This design was run with a modified .lib file in place of the original IHP SG13G2 PDK's. Gate delays, capacitances and power were changed (see the excerpt below), so these are not the results of the original IHP SG13G2. The PDK's .lef, .gds and wire RC files are unchanged.

===== src/rtl/rv32i_pkg.sv =====
// Shared RV32I core definitions.
// instr_type_t classifies the instruction sitting in a pipeline stage; the
// hazard unit only cares whether the Execute instruction is a load.
package rv32i_pkg;

    typedef enum logic [2:0] {
        R_TYPE      = 3'd0,
        I_TYPE_ALU  = 3'd1,
        I_TYPE_LOAD = 3'd2,
        S_TYPE      = 3'd3,
        B_TYPE      = 3'd4,
        J_TYPE      = 3'd5,
        U_TYPE      = 3'd6
    } instr_type_t;

    localparam int unsigned DEFAULT_REG_WIDTH = 5;

endpackage


===== src/rtl/rv32i_hazard_cmp.sv =====
// Raw load-use comparison between the Decode sources and the Execute load.
// Ports:
//   regwriteE  - instruction class in Execute
//   Rs1D, Rs2D - source register indices of the Decode instruction
//   RdE        - destination register index of the Execute instruction
//   lwRaw      - Decode reads the register a non-x0 load in Execute writes
module rv32i_hazard_cmp
    import rv32i_pkg::*;
#(
    parameter int REG_WIDTH = DEFAULT_REG_WIDTH
) (
    input  instr_type_t          regwriteE,
    input  logic [REG_WIDTH-1:0] Rs1D,
    input  logic [REG_WIDTH-1:0] Rs2D,
    input  logic [REG_WIDTH-1:0] RdE,
    output logic                 lwRaw
);

    // Plain == comparisons: an X operand yields a non-true result, so the
    // if-style consumers downstream never treat unknown indices as a hazard.
    always_comb begin
        lwRaw = 1'b0;
        if ((regwriteE == I_TYPE_LOAD) && (RdE != '0) &&
            ((Rs1D == RdE) || (Rs2D == RdE))) begin
            lwRaw = 1'b1;
        end
    end

endmodule


===== src/rtl/rv32i_hazard_unit.sv =====
// Hazard control for the 5-stage RV32I pipeline.
// Detects load-use hazards (Decode reads a load result still in Execute) and
// control hazards (branch taken / jump resolved in Execute), and drives the
// stall/flush controls of the Fetch, Decode and Execute pipeline registers.
// Ports:
//   clk, reset       - rising-edge clock, synchronous active-high reset
//   regwriteE        - instruction class in Execute (I_TYPE_LOAD = load)
//   Rs1D, Rs2D       - Decode source register indices
//   RdE, RdM         - Execute / Memory destination indices (RdM unused:
//                      M/W forwarding covers those dependencies)
//   PCSrcE           - branch taken or jump in Execute
//   stallF, stallD   - hold PC and F/D register
//   flushF, flushD   - discard fetched instruction / clear F/D register
//   flushE           - clear D/E register (bubble)
module rv32i_hazard_unit
    import rv32i_pkg::*;
#(
    parameter int REG_WIDTH = DEFAULT_REG_WIDTH
) (
    input  logic                 clk,
    input  logic                 reset,
    input  instr_type_t          regwriteE,
    input  logic [REG_WIDTH-1:0] Rs1D,
    input  logic [REG_WIDTH-1:0] Rs2D,
    input  logic [REG_WIDTH-1:0] RdE,
    input  logic [REG_WIDTH-1:0] RdM,
    input  logic                 PCSrcE,
    output logic                 stallF,
    output logic                 flushF,
    output logic                 stallD,
    output logic                 flushD,
    output logic                 flushE
);

    logic lwRaw;
    logic lwStall;
    logic stallQ;
    logic unusedRdM;

    // RdM is kept on the interface only; fold it into a sink signal.
    assign unusedRdM = ^RdM;

    rv32i_hazard_cmp #(
        .REG_WIDTH (REG_WIDTH)
    ) uCmp (
        .regwriteE (regwriteE),
        .Rs1D      (Rs1D),
        .Rs2D      (Rs2D),
        .RdE       (RdE),
        .lwRaw     (lwRaw)
    );

    // A load stalls at most once: the cycle after a stall the load has moved
    // on and a bubble sits in Execute, so stallQ suppresses a repeat.
    // A taken branch wins because the Decode instruction is wrong-path anyway.
    assign lwStall = lwRaw && !PCSrcE && !stallQ;

    always_ff @(posedge clk) begin
        if (reset) begin
            stallQ <= 1'b0;
        end else begin
            stallQ <= lwStall;
        end
    end

    // Reset gates every control output combinationally.
    always_comb begin
        stallF = 1'b0;
        stallD = 1'b0;
        flushF = 1'b0;
        flushD = 1'b0;
        flushE = 1'b0;
        if (!reset) begin
            stallF = lwStall;
            stallD = lwStall;
            flushF = PCSrcE;
            flushD = PCSrcE;
            flushE = lwStall | PCSrcE;
        end
    end

endmodule


===== config.mk =====
export PLATFORM = ihp-sg13g2
export DESIGN_NAME = rv32i_hazard_unit
export DESIGN_NICKNAME = d
export VERILOG_FILES = /design/src/rtl/rv32i_pkg.sv /design/src/rtl/rv32i_hazard_cmp.sv /design/src/rtl/rv32i_hazard_unit.sv
export SDC_FILE = /design/constraint.sdc
export NUM_CORES = 1
export LEC_CHECK = 0
export BUFFER_PORTS_ARGS = -buffer_cell sg13g2_buf_4
export CORE_AREA = 20 20 83 86
export CTS_CLUSTER_DIAMETER = 100
export DETAILED_ROUTE_END_ITERATION = 7
export DIE_AREA = 0 0 103 106
export GPL_ROUTABILITY_DRIVEN = 0
export HOLD_SLACK_MARGIN = 0.15
export LIB_FILES = /design/modified/sg13g2_stdcell_typ_1p20V_25C.lib
export PLACE_DENSITY = 0.4
export SYNTH_ARGS = -nofsm -noshare
export SYNTH_HDL_FRONTEND = slang
export SYNTH_SLANG_ARGS = --single-unit

===== constraint.sdc =====
create_clock -name clk -period 1.04 [get_ports clk]
set_clock_uncertainty 0.15 [all_clocks]
set_input_delay 0.26 -clock clk [delete_from_list [all_inputs] [get_ports clk]]
set_output_delay 0.26 -clock clk [all_outputs]
set_load 0.01 [all_outputs]

===== ihp-sg13g2_excerpts/config.mk =====
# From ihp-sg13g2/config.mk (excerpt)
# A value set with ?= is a default, which the design's own settings replace.
export DONT_USE_CELLS += \
sg13g2_lgcp_1 \
sg13g2_sighold \
sg13g2_slgcp_1 \
sg13g2_dfrbp_2
export IO_PLACER_V ?= Metal2
export IO_PLACER_H ?= Metal3
export MIN_ROUTING_LAYER    ?= Metal2
export MAX_ROUTING_LAYER    ?= Metal5

===== ihp-sg13g2_excerpts/tech.lef =====
# From ihp-sg13g2/lef/sg13g2_tech.lef (excerpt)
LAYER Metal2
  TYPE ROUTING ;
  DIRECTION VERTICAL ;
  PITCH 0.48 ;
  WIDTH 0.20 ;
END Metal2
LAYER Metal3
  TYPE ROUTING ;
  DIRECTION HORIZONTAL ;
  PITCH 0.42 ;
  WIDTH 0.20 ;
END Metal3
LAYER Metal4
  TYPE ROUTING ;
  DIRECTION VERTICAL ;
  PITCH 0.48 ;
  WIDTH 0.20 ;
END Metal4
LAYER Metal5
  TYPE ROUTING ;
  DIRECTION HORIZONTAL ;
  PITCH 0.42 ;
  WIDTH 0.20 ;
END Metal5
# From ihp-sg13g2/lef/sg13g2_stdcell.lef (excerpt)
SITE CoreSite
  CLASS CORE ;
  SIZE 0.48 BY 3.78 ;
END CoreSite

===== ihp-sg13g2_excerpts/setRC.tcl =====
# From ihp-sg13g2/setRC.tcl (excerpt)
# kohm/um and pF/um, for estimates until the routed wires are extracted.
set_layer_rc -layer Metal2 -resistance 2.53519E-03 -capacitance 1.69121E-04
set_layer_rc -layer Metal3 -resistance 1.54329E-03 -capacitance 1.82832E-04
set_layer_rc -layer Metal4 -resistance 6.31424E-04 -capacitance 1.66454E-04
set_layer_rc -layer Metal5 -resistance 6.84051E-04 -capacitance 8.57431E-05
set_wire_rc -signal -resistance 2.07259E-03 -capacitance 1.73072E-04
set_wire_rc -clock -resistance 2.48603E-03 -capacitance 1.44812E-04

===== ihp-sg13g2_excerpts/modified/cells.lib =====
/* Modified .lib (not the original IHP SG13G2 values) */
/* An excerpt, not the whole library; the values are the modified ones that the flow read. It holds,
   for a selection of cell families, the type with the most instances after synthesis of run 1. It
   also covers part of the worst setup path after synthesis of run 1. Delay tables are given for
   some arcs of that path, cut to the rows and columns near its slews and loads. Further tables are
   examples, with their first few index points only. Everything else is left out. */
/* /design/modified/sg13g2_stdcell_typ_1p20V_25C.lib (modified) */
library (sg13g2_stdcell_typ_1p20V_25C) {
  delay_model : table_lookup;
  capacitive_load_unit (1,pf);
  leakage_power_unit : "1pW";
  time_unit : "1ns";
  voltage_unit : "1V";
  nom_voltage : 1.2;
  power_lut_template (POWER_7x7ds1) {
    variable_1 : input_transition_time;
    variable_2 : total_output_net_capacitance;
  }
  lu_table_template (TIMING_DELAY_7x7ds1) {
    variable_1 : input_net_transition;
    variable_2 : total_output_net_capacitance;
  }
  power_lut_template (passive_POWER_7x1ds1) {
    variable_1 : input_transition_time;
  }
  cell (sg13g2_a22oi_1) {
    area : 10.8486;
    cell_leakage_power : 174.97;
    pin (Y) {
      direction : "output";
      function : "!((A1*A2)+(B1*B2))";
      timing () {
        related_pin : "A1";
        timing_sense : negative_unate;
        timing_type : combinational;
        cell_rise (TIMING_DELAY_7x7ds1) {
          index_1 ("0.0186, 0.0966");
          index_2 ("0.001, 0.0234");
          values ( \
            "0.0427195, 0.146585", \
            "0.0648021, 0.172896" \
          );
        }
      }
    }
    pin (A1) {
      direction : "input";
      capacitance : 0.00288636;
      rise_capacitance : 0.00286493;
      fall_capacitance : 0.00290778;
    }
    pin (A2) {
      direction : "input";
      capacitance : 0.00287899;
      rise_capacitance : 0.00292677;
      fall_capacitance : 0.00283123;
    }
    pin (B1) {
      direction : "input";
      capacitance : 0.00282522;
      rise_capacitance : 0.0029528;
      fall_capacitance : 0.00269765;
    }
    pin (B2) {
      direction : "input";
      capacitance : 0.00280431;
      rise_capacitance : 0.00286327;
      fall_capacitance : 0.00274536;
    }
  }
  cell (sg13g2_buf_1) {
    area : 7.2576;
    cell_leakage_power : 189.745;
    pin (X) {
      direction : "output";
      function : "A";
      timing () {
        related_pin : "A";
        timing_sense : positive_unate;
        timing_type : combinational;
        cell_rise (TIMING_DELAY_7x7ds1) {
          index_1 ("0.0186, 0.0966");
          index_2 ("0.001, 0.0234");
          values ( \
            "0.056162, 0.130306", \
            "0.093761, 0.168628" \
          );
        }
      }
    }
    pin (A) {
      direction : "input";
      capacitance : 0.00215022;
      rise_capacitance : 0.00217809;
      fall_capacitance : 0.00212235;
    }
  }
  cell (sg13g2_dfrbpq_1) {
    area : 48.9888;
    cell_leakage_power : 827.036;
    pin (Q) {
      direction : "output";
      function : "IQ";
      timing () {
        related_pin : "CLK";
        timing_sense : non_unate;
        timing_type : rising_edge;
        cell_rise (TIMING_DELAY_7x7ds1) {
          index_1 ("0.0186, 0.0966");
          index_2 ("0.001, 0.0234");
          values ( \
            "0.126613, 0.17946", \
            "0.157045, 0.210359" \
          );
        }
      }
    }
    pin (CLK) {
      direction : "input";
      capacitance : 0.00307434;
      rise_capacitance : 0.00329598;
      fall_capacitance : 0.00281577;
      internal_power () {
        rise_power (passive_POWER_7x1ds1) {
          index_1 ("0.0186, 0.0966");
          values ( \
            "0.0140294, 0.0135388" \
          );
        }
      }
    }
    pin (D) {
      direction : "input";
      capacitance : 0.00157578;
      rise_capacitance : 0.00156458;
      fall_capacitance : 0.00158699;
    }
    pin (RESET_B) {
      direction : "input";
      capacitance : 0.00564619;
      rise_capacitance : 0.00565721;
      fall_capacitance : 0.005637;
    }
    ff (IQ,IQN) {
      clear : "RESET_B'";
      clocked_on : "CLK";
      next_state : "D";
    }
  }
  cell (sg13g2_inv_1) {
    area : 5.4432;
    cell_leakage_power : 85.0543;
    pin (Y) {
      direction : "output";
      function : "!(A)";
      timing () {
        related_pin : "A";
        timing_sense : negative_unate;
        timing_type : combinational;
        cell_rise (TIMING_DELAY_7x7ds1) {
          index_1 ("0.0186, 0.0966, 0.174");
          index_2 ("0.001, 0.0234, 0.039");
          values ( \
            "0.0187139, 0.0772562, 0.116605", \
            "0.0362484, 0.115915, 0.156831", \
            "0.045008, 0.146537, 0.192226" \
          );
        }
      }
    }
    pin (A) {
      direction : "input";
      capacitance : 0.00344094;
      rise_capacitance : 0.00350304;
      fall_capacitance : 0.00337885;
    }
  }
  cell (sg13g2_nand2b_1) {
    area : 9.072;
    cell_leakage_power : 253.377;
    pin (Y) {
      direction : "output";
      function : "!(!A_N*B)";
    }
    pin (A_N) {
      direction : "input";
      capacitance : 0.00188343;
      rise_capacitance : 0.00190856;
      fall_capacitance : 0.0018583;
    }
    pin (B) {
      direction : "input";
      capacitance : 0.00254131;
      rise_capacitance : 0.00264072;
      fall_capacitance : 0.00244191;
    }
  }
  cell (sg13g2_nand4_1) {
    area : 10.8864;
    pin (Y) {
      direction : "output";
      function : "!(A*B*C*D)";
      timing () {
        related_pin : "C";
        timing_sense : negative_unate;
        timing_type : combinational;
        cell_fall (TIMING_DELAY_7x7ds1) {
          index_1 ("0.0186, 0.0966");
          index_2 ("0.001, 0.0234, 0.039");
          values ( \
            "0.0736464, 0.239116, 0.353048", \
            "0.0975012, 0.267005, 0.381324" \
          );
        }
      }
    }
    pin (A) {
      direction : "input";
      capacitance : 0.00241167;
      rise_capacitance : 0.00243807;
      fall_capacitance : 0.00238525;
    }
    pin (B) {
      direction : "input";
      capacitance : 0.00252869;
      rise_capacitance : 0.00260986;
      fall_capacitance : 0.0024475;
    }
    pin (C) {
      direction : "input";
      capacitance : 0.00254442;
      rise_capacitance : 0.00263627;
      fall_capacitance : 0.00245256;
    }
    pin (D) {
      direction : "input";
      capacitance : 0.00251945;
      rise_capacitance : 0.00262187;
      fall_capacitance : 0.00241703;
    }
  }
  cell (sg13g2_nor2_1) {
    area : 7.2576;
    cell_leakage_power : 150.092;
    pin (Y) {
      direction : "output";
      function : "!(A+B)";
      timing () {
        related_pin : "B";
        timing_sense : negative_unate;
        timing_type : combinational;
        cell_rise (TIMING_DELAY_7x7ds1) {
          index_1 ("0.0186, 0.0966");
          index_2 ("0.001, 0.0234, 0.039");
          values ( \
            "0.0230384, 0.109125, 0.167685", \
            "0.0379069, 0.132072, 0.190698" \
          );
        }
      }
      internal_power () {
        related_pin : "B";
        rise_power (POWER_7x7ds1) {
          index_1 ("0.0186, 0.0966, 0.174");
          index_2 ("0.001, 0.0234");
          values ( \
            "0.00367142, 0.00435812", \
            "0.00353431, 0.00394181", \
            "0.00378758, 0.00390545" \
          );
        }
      }
    }
    pin (A) {
      direction : "input";
      capacitance : 0.00258458;
      rise_capacitance : 0.00256035;
      fall_capacitance : 0.0026088;
    }
    pin (B) {
      direction : "input";
      capacitance : 0.0024812;
      rise_capacitance : 0.00254385;
      fall_capacitance : 0.00241854;
    }
  }
  cell (sg13g2_nor4_2) {
    area : 21.7728;
    pin (Y) {
      direction : "output";
      function : "!(A+B+C+D)";
      timing () {
        related_pin : "A";
        timing_sense : negative_unate;
        timing_type : combinational;
        cell_rise (TIMING_DELAY_7x7ds1) {
          index_1 ("0.0186, 0.0966");
          index_2 ("0.001, 0.0468, 0.078");
          values ( \
            "0.0722826, 0.250974, 0.370821", \
            "0.088829, 0.267878, 0.388155" \
          );
        }
      }
    }
    pin (A) {
      direction : "input";
      capacitance : 0.00489505;
      rise_capacitance : 0.0048385;
      fall_capacitance : 0.00495159;
    }
    pin (B) {
      direction : "input";
      capacitance : 0.00485959;
      rise_capacitance : 0.00484484;
      fall_capacitance : 0.00487432;
    }
    pin (C) {
      direction : "input";
      capacitance : 0.00482125;
      rise_capacitance : 0.00484513;
      fall_capacitance : 0.00479737;
    }
    pin (D) {
      direction : "input";
      capacitance : 0.00470387;
      rise_capacitance : 0.00486088;
      fall_capacitance : 0.00454687;
    }
  }
  cell (sg13g2_o21ai_1) {
    area : 9.072;
    cell_leakage_power : 302.67;
    pin (Y) {
      direction : "output";
      function : "!((A1+A2)*B1)";
      timing () {
        related_pin : "A1";
        timing_sense : negative_unate;
        timing_type : combinational;
        cell_rise (TIMING_DELAY_7x7ds1) {
          index_1 ("0.0186, 0.0966, 0.174");
          index_2 ("0.001, 0.0234");
          values ( \
            "0.078873, 0.26388", \
            "0.112511, 0.302118", \
            "0.134383, 0.334843" \
          );
        }
      }
    }
    pin (A1) {
      direction : "input";
      capacitance : 0.00340527;
      rise_capacitance : 0.00349882;
      fall_capacitance : 0.00331171;
    }
    pin (A2) {
      direction : "input";
      capacitance : 0.00337401;
      rise_capacitance : 0.00356282;
      fall_capacitance : 0.0031852;
    }
    pin (B1) {
      direction : "input";
      capacitance : 0.00324173;
      rise_capacitance : 0.00333262;
      fall_capacitance : 0.00315084;
    }
  }
  cell (sg13g2_tiehi) {
    area : 7.2576;
    cell_leakage_power : 76.0666;
    pin (L_HI) {
      direction : "output";
      function : "1";
    }
  }
  cell (sg13g2_xor2_1) {
    area : 14.5152;
    cell_leakage_power : 375.179;
    pin (X) {
      direction : "output";
      function : "(A^B)";
      timing () {
        related_pin : "A";
        timing_sense : non_unate;
        timing_type : combinational;
        cell_rise (TIMING_DELAY_7x7ds1) {
          index_1 ("0.0186, 0.0966, 0.174");
          index_2 ("0.001, 0.0234, 0.039");
          values ( \
            "0.0505045, 0.163974, 0.241688", \
            "0.0751121, 0.19244, 0.270407", \
            "0.090171, 0.216402, 0.295022" \
          );
        }
      }
      internal_power () {
        related_pin : "B";
        rise_power (POWER_7x7ds1) {
          index_1 ("0.0186, 0.0966, 0.174");
          index_2 ("0.001, 0.0234, 0.039");
          values ( \
            "0.0110581, 0.0104065, 0.0100697", \
            "0.00997366, 0.00988727, 0.00966962", \
            "0.00973144, 0.0097644, 0.00960467" \
          );
        }
      }
    }
    pin (A) {
      direction : "input";
      capacitance : 0.00706668;
      rise_capacitance : 0.00715079;
      fall_capacitance : 0.00698256;
    }
    pin (B) {
      direction : "input";
      capacitance : 0.0063168;
      rise_capacitance : 0.00641663;
      fall_capacitance : 0.00621697;
    }
  }
}

Results with the modified .lib:
# --- Cells and area after synthesis of run 1, for the excerpt's cell types ---
synth_cells_by_type:
  columns: ["lib_cell", "n", "total_area_um2"]
  rows:
  - ["xor2_1", 10, 145.2]
  - ["nor2_1", 3, 21.8]
  - ["nand2b_1", 2, 18.1]
  - ["buf_1", 2, 14.5]
  - ["inv_1", 2, 10.9]
  - ["dfrbpq_1", 1, 49.0]
  - ["nor4_2", 1, 21.8]
  - ["nand4_1", 1, 10.9]
  - ["a22oi_1", 1, 10.8]
  - ["o21ai_1", 1, 9.1]
  - ["tiehi", 1, 7.3]
  - ["types not in the excerpt (2)", 3, 29.0]
  - ["all cells", 28, 348.3]

# --- Cell delays on the worst setup path before layout of run 1 ---
# No wires, ideal clock.
synth_launch:
  path_kind: "input to output"
  input_arrival_ns: 0.2600
synth_path_arcs:
  columns: ["lib_cell", "pins", "edge_in_out", "input_slew_ns", "load_cap_pF", "arc_delay_ns"]
  rows:
  - ["nor4_2", "A to Y", "fall to rise", 0.0000, 0.0026, 0.0747]
  - ["nand4_1", "C to Y", "rise to fall", 0.0554, 0.0056, 0.1193]
  - ["nor2_1", "B to Y", "fall to rise", 0.0938, 0.0137, 0.0908]
  - ["buf_1", "A to X", "rise to rise", 0.0896, 0.0100, 0.1204]
synth_path_end:
  arrival_time_ns: 0.6653
  required_ns: 0.6300
  setup_slack_ns: -0.0353

Results with the modified .lib:
==> results of run 1 <==
[worst max-delay path: stages]
cell,delay (ns)
buf_16,0.06
xor2_1,0.09
nor3_2,0.06
a22oi_1,0.07
o21ai_1,0.12
buf_4,0.14
[power by group through the flow]
stage | registers [W] | clock network, W | logic [W]
2_1_floorplan | 0.0000669 | 0 | 0.0000394
3_3_place_gp | 0.0000669 | 0 | 0.000125
3_5_place_dp | 0.0000669 | 0 | 0.000125
4_1_cts | 0.0000669 | 0 | 0.000150
5_1_grt | 0.0000669 | 0 | 0.000179
[layer usage]
| layer | part of all wire, % | wire [um] | vias up | GRT usage, % |
|---|---|---|---|---|
| Metal2 | 42 | 586 | 104 | 3.54 |
| Metal5 | 0 | 0 | - | 0 |
| Metal1 | - | - | 141 | - |
| Metal4 | 0 | 0 | 0 | 0 |
| Metal3 | 58 | 798 | 0 | 3.52 |
[synthesized netlist by cell type, drive strengths merged]
library cell	instances	area share [%]
a22oi	1	3.1
buf	2	4.2
dfrbpq	1	14
inv	2	3.1
nand2b	2	5.2
nand4	1	3.1
nor2	3	6.3
nor3	2	5.2
nor4	2	9.4
o21ai	1	2.6
tiehi	1	2.1
xor2	10	42
[cells in the final DEF, fill, tap and decap left out, drive strengths merged]
cell type,n
a22oi,1
buf,27
dfrbpq,1
inv,2
nand2b,2
nand4,1
nor2,3
nor3,2
nor4,2
o21ai,1
tiehi,1
xor2,10
[path summary, 6_finish.rpt]
path / from / to / slack [ns] / cells past startpoint
setup reg to reg: stallQ / stallQ / 0.28 / 4
hold / removal: stallQ / stallQ / 0.20 / 4
hold reg to reg: stallQ / stallQ / 0.20 / 4
setup / recovery: Rs1D[2] / flushE / -0.18 / 6
[layout make-up]
cell class	instances	area, um2	area share [%]
tie	1	7.26	0.808
timing repair buffer	27	546	60.8
sequential	1	49.0	5.45
multi-input combinational	22	285	31.7
inverter	2	10.9	1.21
[per-stage QoR]
stage	total power, W	hold WS [ns]	TNS [ns]
6_report	0.000239	0.195	-0.525
5_1_grt	0.000246	0.227	-0.677
4_1_cts	0.000217	0.201	-0.607
3_5_place_dp	0.000192	0.185	-0.647
3_3_place_gp	0.000192	0.188	-0.643
2_1_floorplan	0.000106	0.102	-0.0169
[repair_timing]
action,4_1_cts,5_1_grt
resized for setup,9,6
setup endpoints to repair,3,3
pin swaps,8,9
[cell families after synthesis]
kind of cell,share of synthesized area [%]
AO/OA/AOI/OAI,5.72
XOR/XNOR,41.7
flip-flops,14.1
other,2.08
buffers and inverters,7.29
AND/OR/NAND/NOR,29.2
==> flow_summary.yaml, run 1 <==
setup_path:
  worstPathRequired_ns: 0.63
  cp-end-kind: "primary output"
  critical_path_class: "primary input to primary output"
  worst_ep_arrival_time_ns: 0.81
  worst_setup_path_start_kind: "primary input"
  crit_fanout: 2
min_path:
  hold_path.class: "flop to flop"
synth:
  avgSynthCellArea_um2: 12.4
  ys_warn_count: 1
  syn_area_um2: 348
  synth_seq_cells: 1
  syn_nets: 54
  ys_seq_area_share_pct: 14.1
  syn_inst: 28
  synth_cell_type_count: 13
timing:
  max_slew.worst_pin.slew_ns: 0.105
  fmax_mhz: 822
  fin_crit_sh_pct: 117
  setup_slack_ns: -0.176
  hold_viol: 0
  setup_viol: 3
  drv_slew: 0
  period_needed_ns: 1.22
  drv_fanout: 0
  rsz0062_at_grt: "yes"
  slew_headroom_pct: 95.8
layout:
  stdcell_count: 53
  drive_gt1_share_pct: 54.7
  final_util_pct: 23.8
  design_area_um2: 898
  synthToLayoutAreaGrowth_pct: 158
  antennaDiodeCount: 0
  registers.top_by_ff_count: "stallQ"
  fin_nets: 81
  largest_reg_flops: 1
  top_regs: "stallQ x1"
  fill_cells: 269
cts:
  ctsHoldBuffers: 0
  clk_pin_slew_ns: 0
  postCtsSetupBuffers: 0
  clock_latency_ns: 0
floorplanning:
  num_rows: 16
  die_h_um: 106
  core-area_mm2: 0.00377
  io-pin-count: 31
  die-area_mm2: 0.0109
  start_util_pct: 9.23
  tapCellCount: 0
  die_x_um: 103
global_routing:
  grt_pass1_vias: 296
  grt.total_usage_pct: 1.77
  grt_max_degree: 4
  grt-ovfl-total: 0
  antenna_found_initial: 0
  grt_pass1_wl_um: 2100
detailed_routing:
  routed_via_density: 4.62
  firstDrtPassIters: 2
  wirelength_um: 1390
  wire_per_inst_um: 26.1
  num_vias: 245
  route.detailed.drc: 0
  postRouteAntennaNets: 0
  drt_iter0_drc: 18
pwr:
  seq-power_w: 0.0000669
  seq_power_share_pct: 28.1
  power_density_mw_per_mm2: 266
  total_leakage_power_nw: 256
  ir_worst_vdd_mv: 0.632
  maxPowerGroup: "combinational logic"
  swShare_pct: 13.3
  internal_power_w: 0.000207
  p_switching_w: 0.0000316
  combPwrFrac_pct: 71.9
  p_comb_w: 0.000171
placement:
  numPortBuffers: 25
  detailed_place.area_um2: 715
  dpl.cell_count: 53
  dp_slack_ns: -0.216
job:
  max_cap_violations: 0
outcome:
  violations: "setup timing"
  outcome: "finished, violations left"
No activity file was read; power rests on OpenSTA's default activity.
==> run 2: changes to the inputs <==
Settings changed: CELL_PAD_IN_SITES_DETAIL_PLACEMENT set to 1, CELL_PAD_IN_SITES_GLOBAL_PLACEMENT set to 1, CORE_AREA 20 20 83 86 to 35 35 98 101, DIE_AREA 0 0 103 106 to 0 0 133 136, PLACE_DENSITY 0.4 to 0.52.
Clock period 1.04 ns to 1.5 ns, I/O delays scaled along.
Results with the modified .lib:
==> run 2 against run 1 <==
  * Cell count shrank 1.9%
  * Utilization shrank 2.5 points
  * Global-route usage shrank 0.52 points
  * Die area grew 66%
  * Critical endpoint unchanged
  * The flow now finishes without violations
  * Final area shrank 9.9%
==> flow_summary.yaml, run 2 (synthesis results as in run 1) <==
outcome:
  outcome: "finished clean"
setup_path:
  crit_fanout: 3
  cpPeakStageDelay_ns: 0.15
  cp_slowest_cell: "buf_4"
  critical_path_class: "primary input to primary output"
  worst_ep_arrival_time_ns: 0.97
  worstPathRequired_ns: 0.97
  cp-end-kind: "primary output"
  worst_setup_path_start_kind: "primary input"
  path_cells: "buf_8 -> xor2_1 -> nor3_2 -> a22oi_1 -> o21ai_1 -> buf_4"
cts:
  clock_latency_ns: 0
  clk_pin_slew_ns: 0
  postCtsSetupBuffers: 0
detailed_routing:
  metal2_length_um: 985
  firstDrtPassIters: 2
  route.detailed.drc: 0
  wl_metal4_um: 0
  drt_iter0_drc: 3
  postRouteAntennaNets: 0
  wire_per_inst_um: 34.8
  routed_via_density: 4.40
  routed-wl-metal3_um: 824
  wirelength_um: 1810
  num_vias: 229
floorplanning:
  core-area_mm2: 0.00380
  start_util_pct: 9.16
  io-pin-count: 31
  die-area_mm2: 0.0181
  num_rows: 16
  die_x_um: 133
  die_h_um: 136
  tapCellCount: 0
layout:
  final_util_pct: 21.3
  drive_gt1_share_pct: 51.9
  top_regs: "stallQ x1"
  antennaDiodeCount: 0
  largest_reg_flops: 1
  synthToLayoutAreaGrowth_pct: 132
  design_area_um2: 809
  stdcell_count: 52
  layout_common_cells: "20 x buf_4, 10 x xor2_1, 3 x nor2_1, 3 x buf_8"
  registers.top_by_ff_count: "stallQ"
  fin_nets: 80
  layout_commonest_cell: "buf_4"
timing:
  max_slew.worst_pin.slew_ns: 0.121
  fin_crit_sh_pct: 99.5
  drv_slew: 0
  rsz0062_at_grt: "yes"
  period_needed_ns: 1.49
  fmax_mhz: 670
  hold_viol: 0
  slew_headroom_pct: 95.2
  setup_viol: 0
  drv_fanout: 0
  setup_slack_ns: 0.00784
pwr:
  seq_power_share_pct: 30.6
  p_comb_w: 0.000105
  combPwrFrac_pct: 69.2
  p_switching_w: 0.0000212
  maxPowerGroup: "combinational logic"
  swShare_pct: 14.0
  power_density_mw_per_mm2: 187
  internal_power_w: 0.000130
  ir_worst_vdd_mv: 0.514
  seq-power_w: 0.0000464
  total_leakage_power_nw: 258
global_routing:
  grt_max_degree: 4
  grt-ovfl-total: 0
  grt.total_usage_pct: 1.26
  grt_pass1_wl_um: 2360
  antenna_found_initial: 0
  grt_pass1_vias: 304
job:
  max_cap_violations: 0
placement:
  dp_slack_ns: -0.0325
  dpl.cell_count: 51
  numPortBuffers: 25
  detailed_place.area_um2: 697
  place_hpwl_um: 1730
min_path:
  hold_path.class: "flop to primary output"
run 2: changes by cell type in the layout (fill, tap and decap cells not counted), moves of 2 or more:
cell / previous run / this run
buf_1: 2 / 0
buf_16: 4 / 2
buf_4: 16 / 20
buf_8: 5 / 3
run 2: timing repair:
item	in CTS	in global routing
endpoints found under the hold margin	1	0
endpoints found under the setup margin	3	2
gates cloned	0	0
hold buffers	1	0
gates resized for setup	2	6
pin swaps	5	7
run 2: power by group through the flow:
stage / Combinational, W / Clock (W) / Sequential (W)
floorplan: 0.0000271 / 0 / 0.0000464
global placement: 0.0000860 / 0 / 0.0000464
detailed placement: 0.0000864 / 0 / 0.0000464
CTS: 0.0000899 / 0 / 0.0000464
global route: 0.000109 / 0 / 0.0000464
run 2: through the flow:
stage | TNS, ns | hold slack (ns) | power, W
after floorplan | 0 | 0.113 | 0.0000735
after global placement | -0.0219 | 0.133 | 0.000132
after detailed placement | -0.0325 | 0.140 | 0.000133
after CTS | 0 | 0.563 | 0.000136
after global routing | -0.0332 | 0.578 | 0.000156
final | 0 | 0.553 | 0.000151
run 2: layer usage:
metal,part of all wire [%],GRT usage [%],vias up
Metal5,0,0,-
Metal3,46,2.05,0
Metal1,-,-,138
Metal2,54,3.09,91
Metal4,0,0,0
run 2: critical path: cells and delay by family:
family | cells | cell delay (ns)
xor+xnor | 1 | 0.09
simple gates | 1 | 0.07
compound gates | 2 | 0.22
buf+inv | 2 | 0.22
run 2: layout make-up:
class / instances / area (um2)
Inverter: 2 / 10.9
Fill cell: 288 / 2990
Tie cell: 1 / 7.26
Timing Repair Buffer: 26 / 468
Multi-Input combinational cell: 22 / 274
Sequential cell: 1 / 49.0
run 2: worst paths after layout:
path         endpoint  slack [ns]  cells past startpoint   start
max reg2reg    stallQ        0.38                      4  stallQ
max            flushE       0.008                      6  RdE[3]
min reg2reg    stallQ        0.55                      4  stallQ
min            stallF        0.55                      4  stallQ
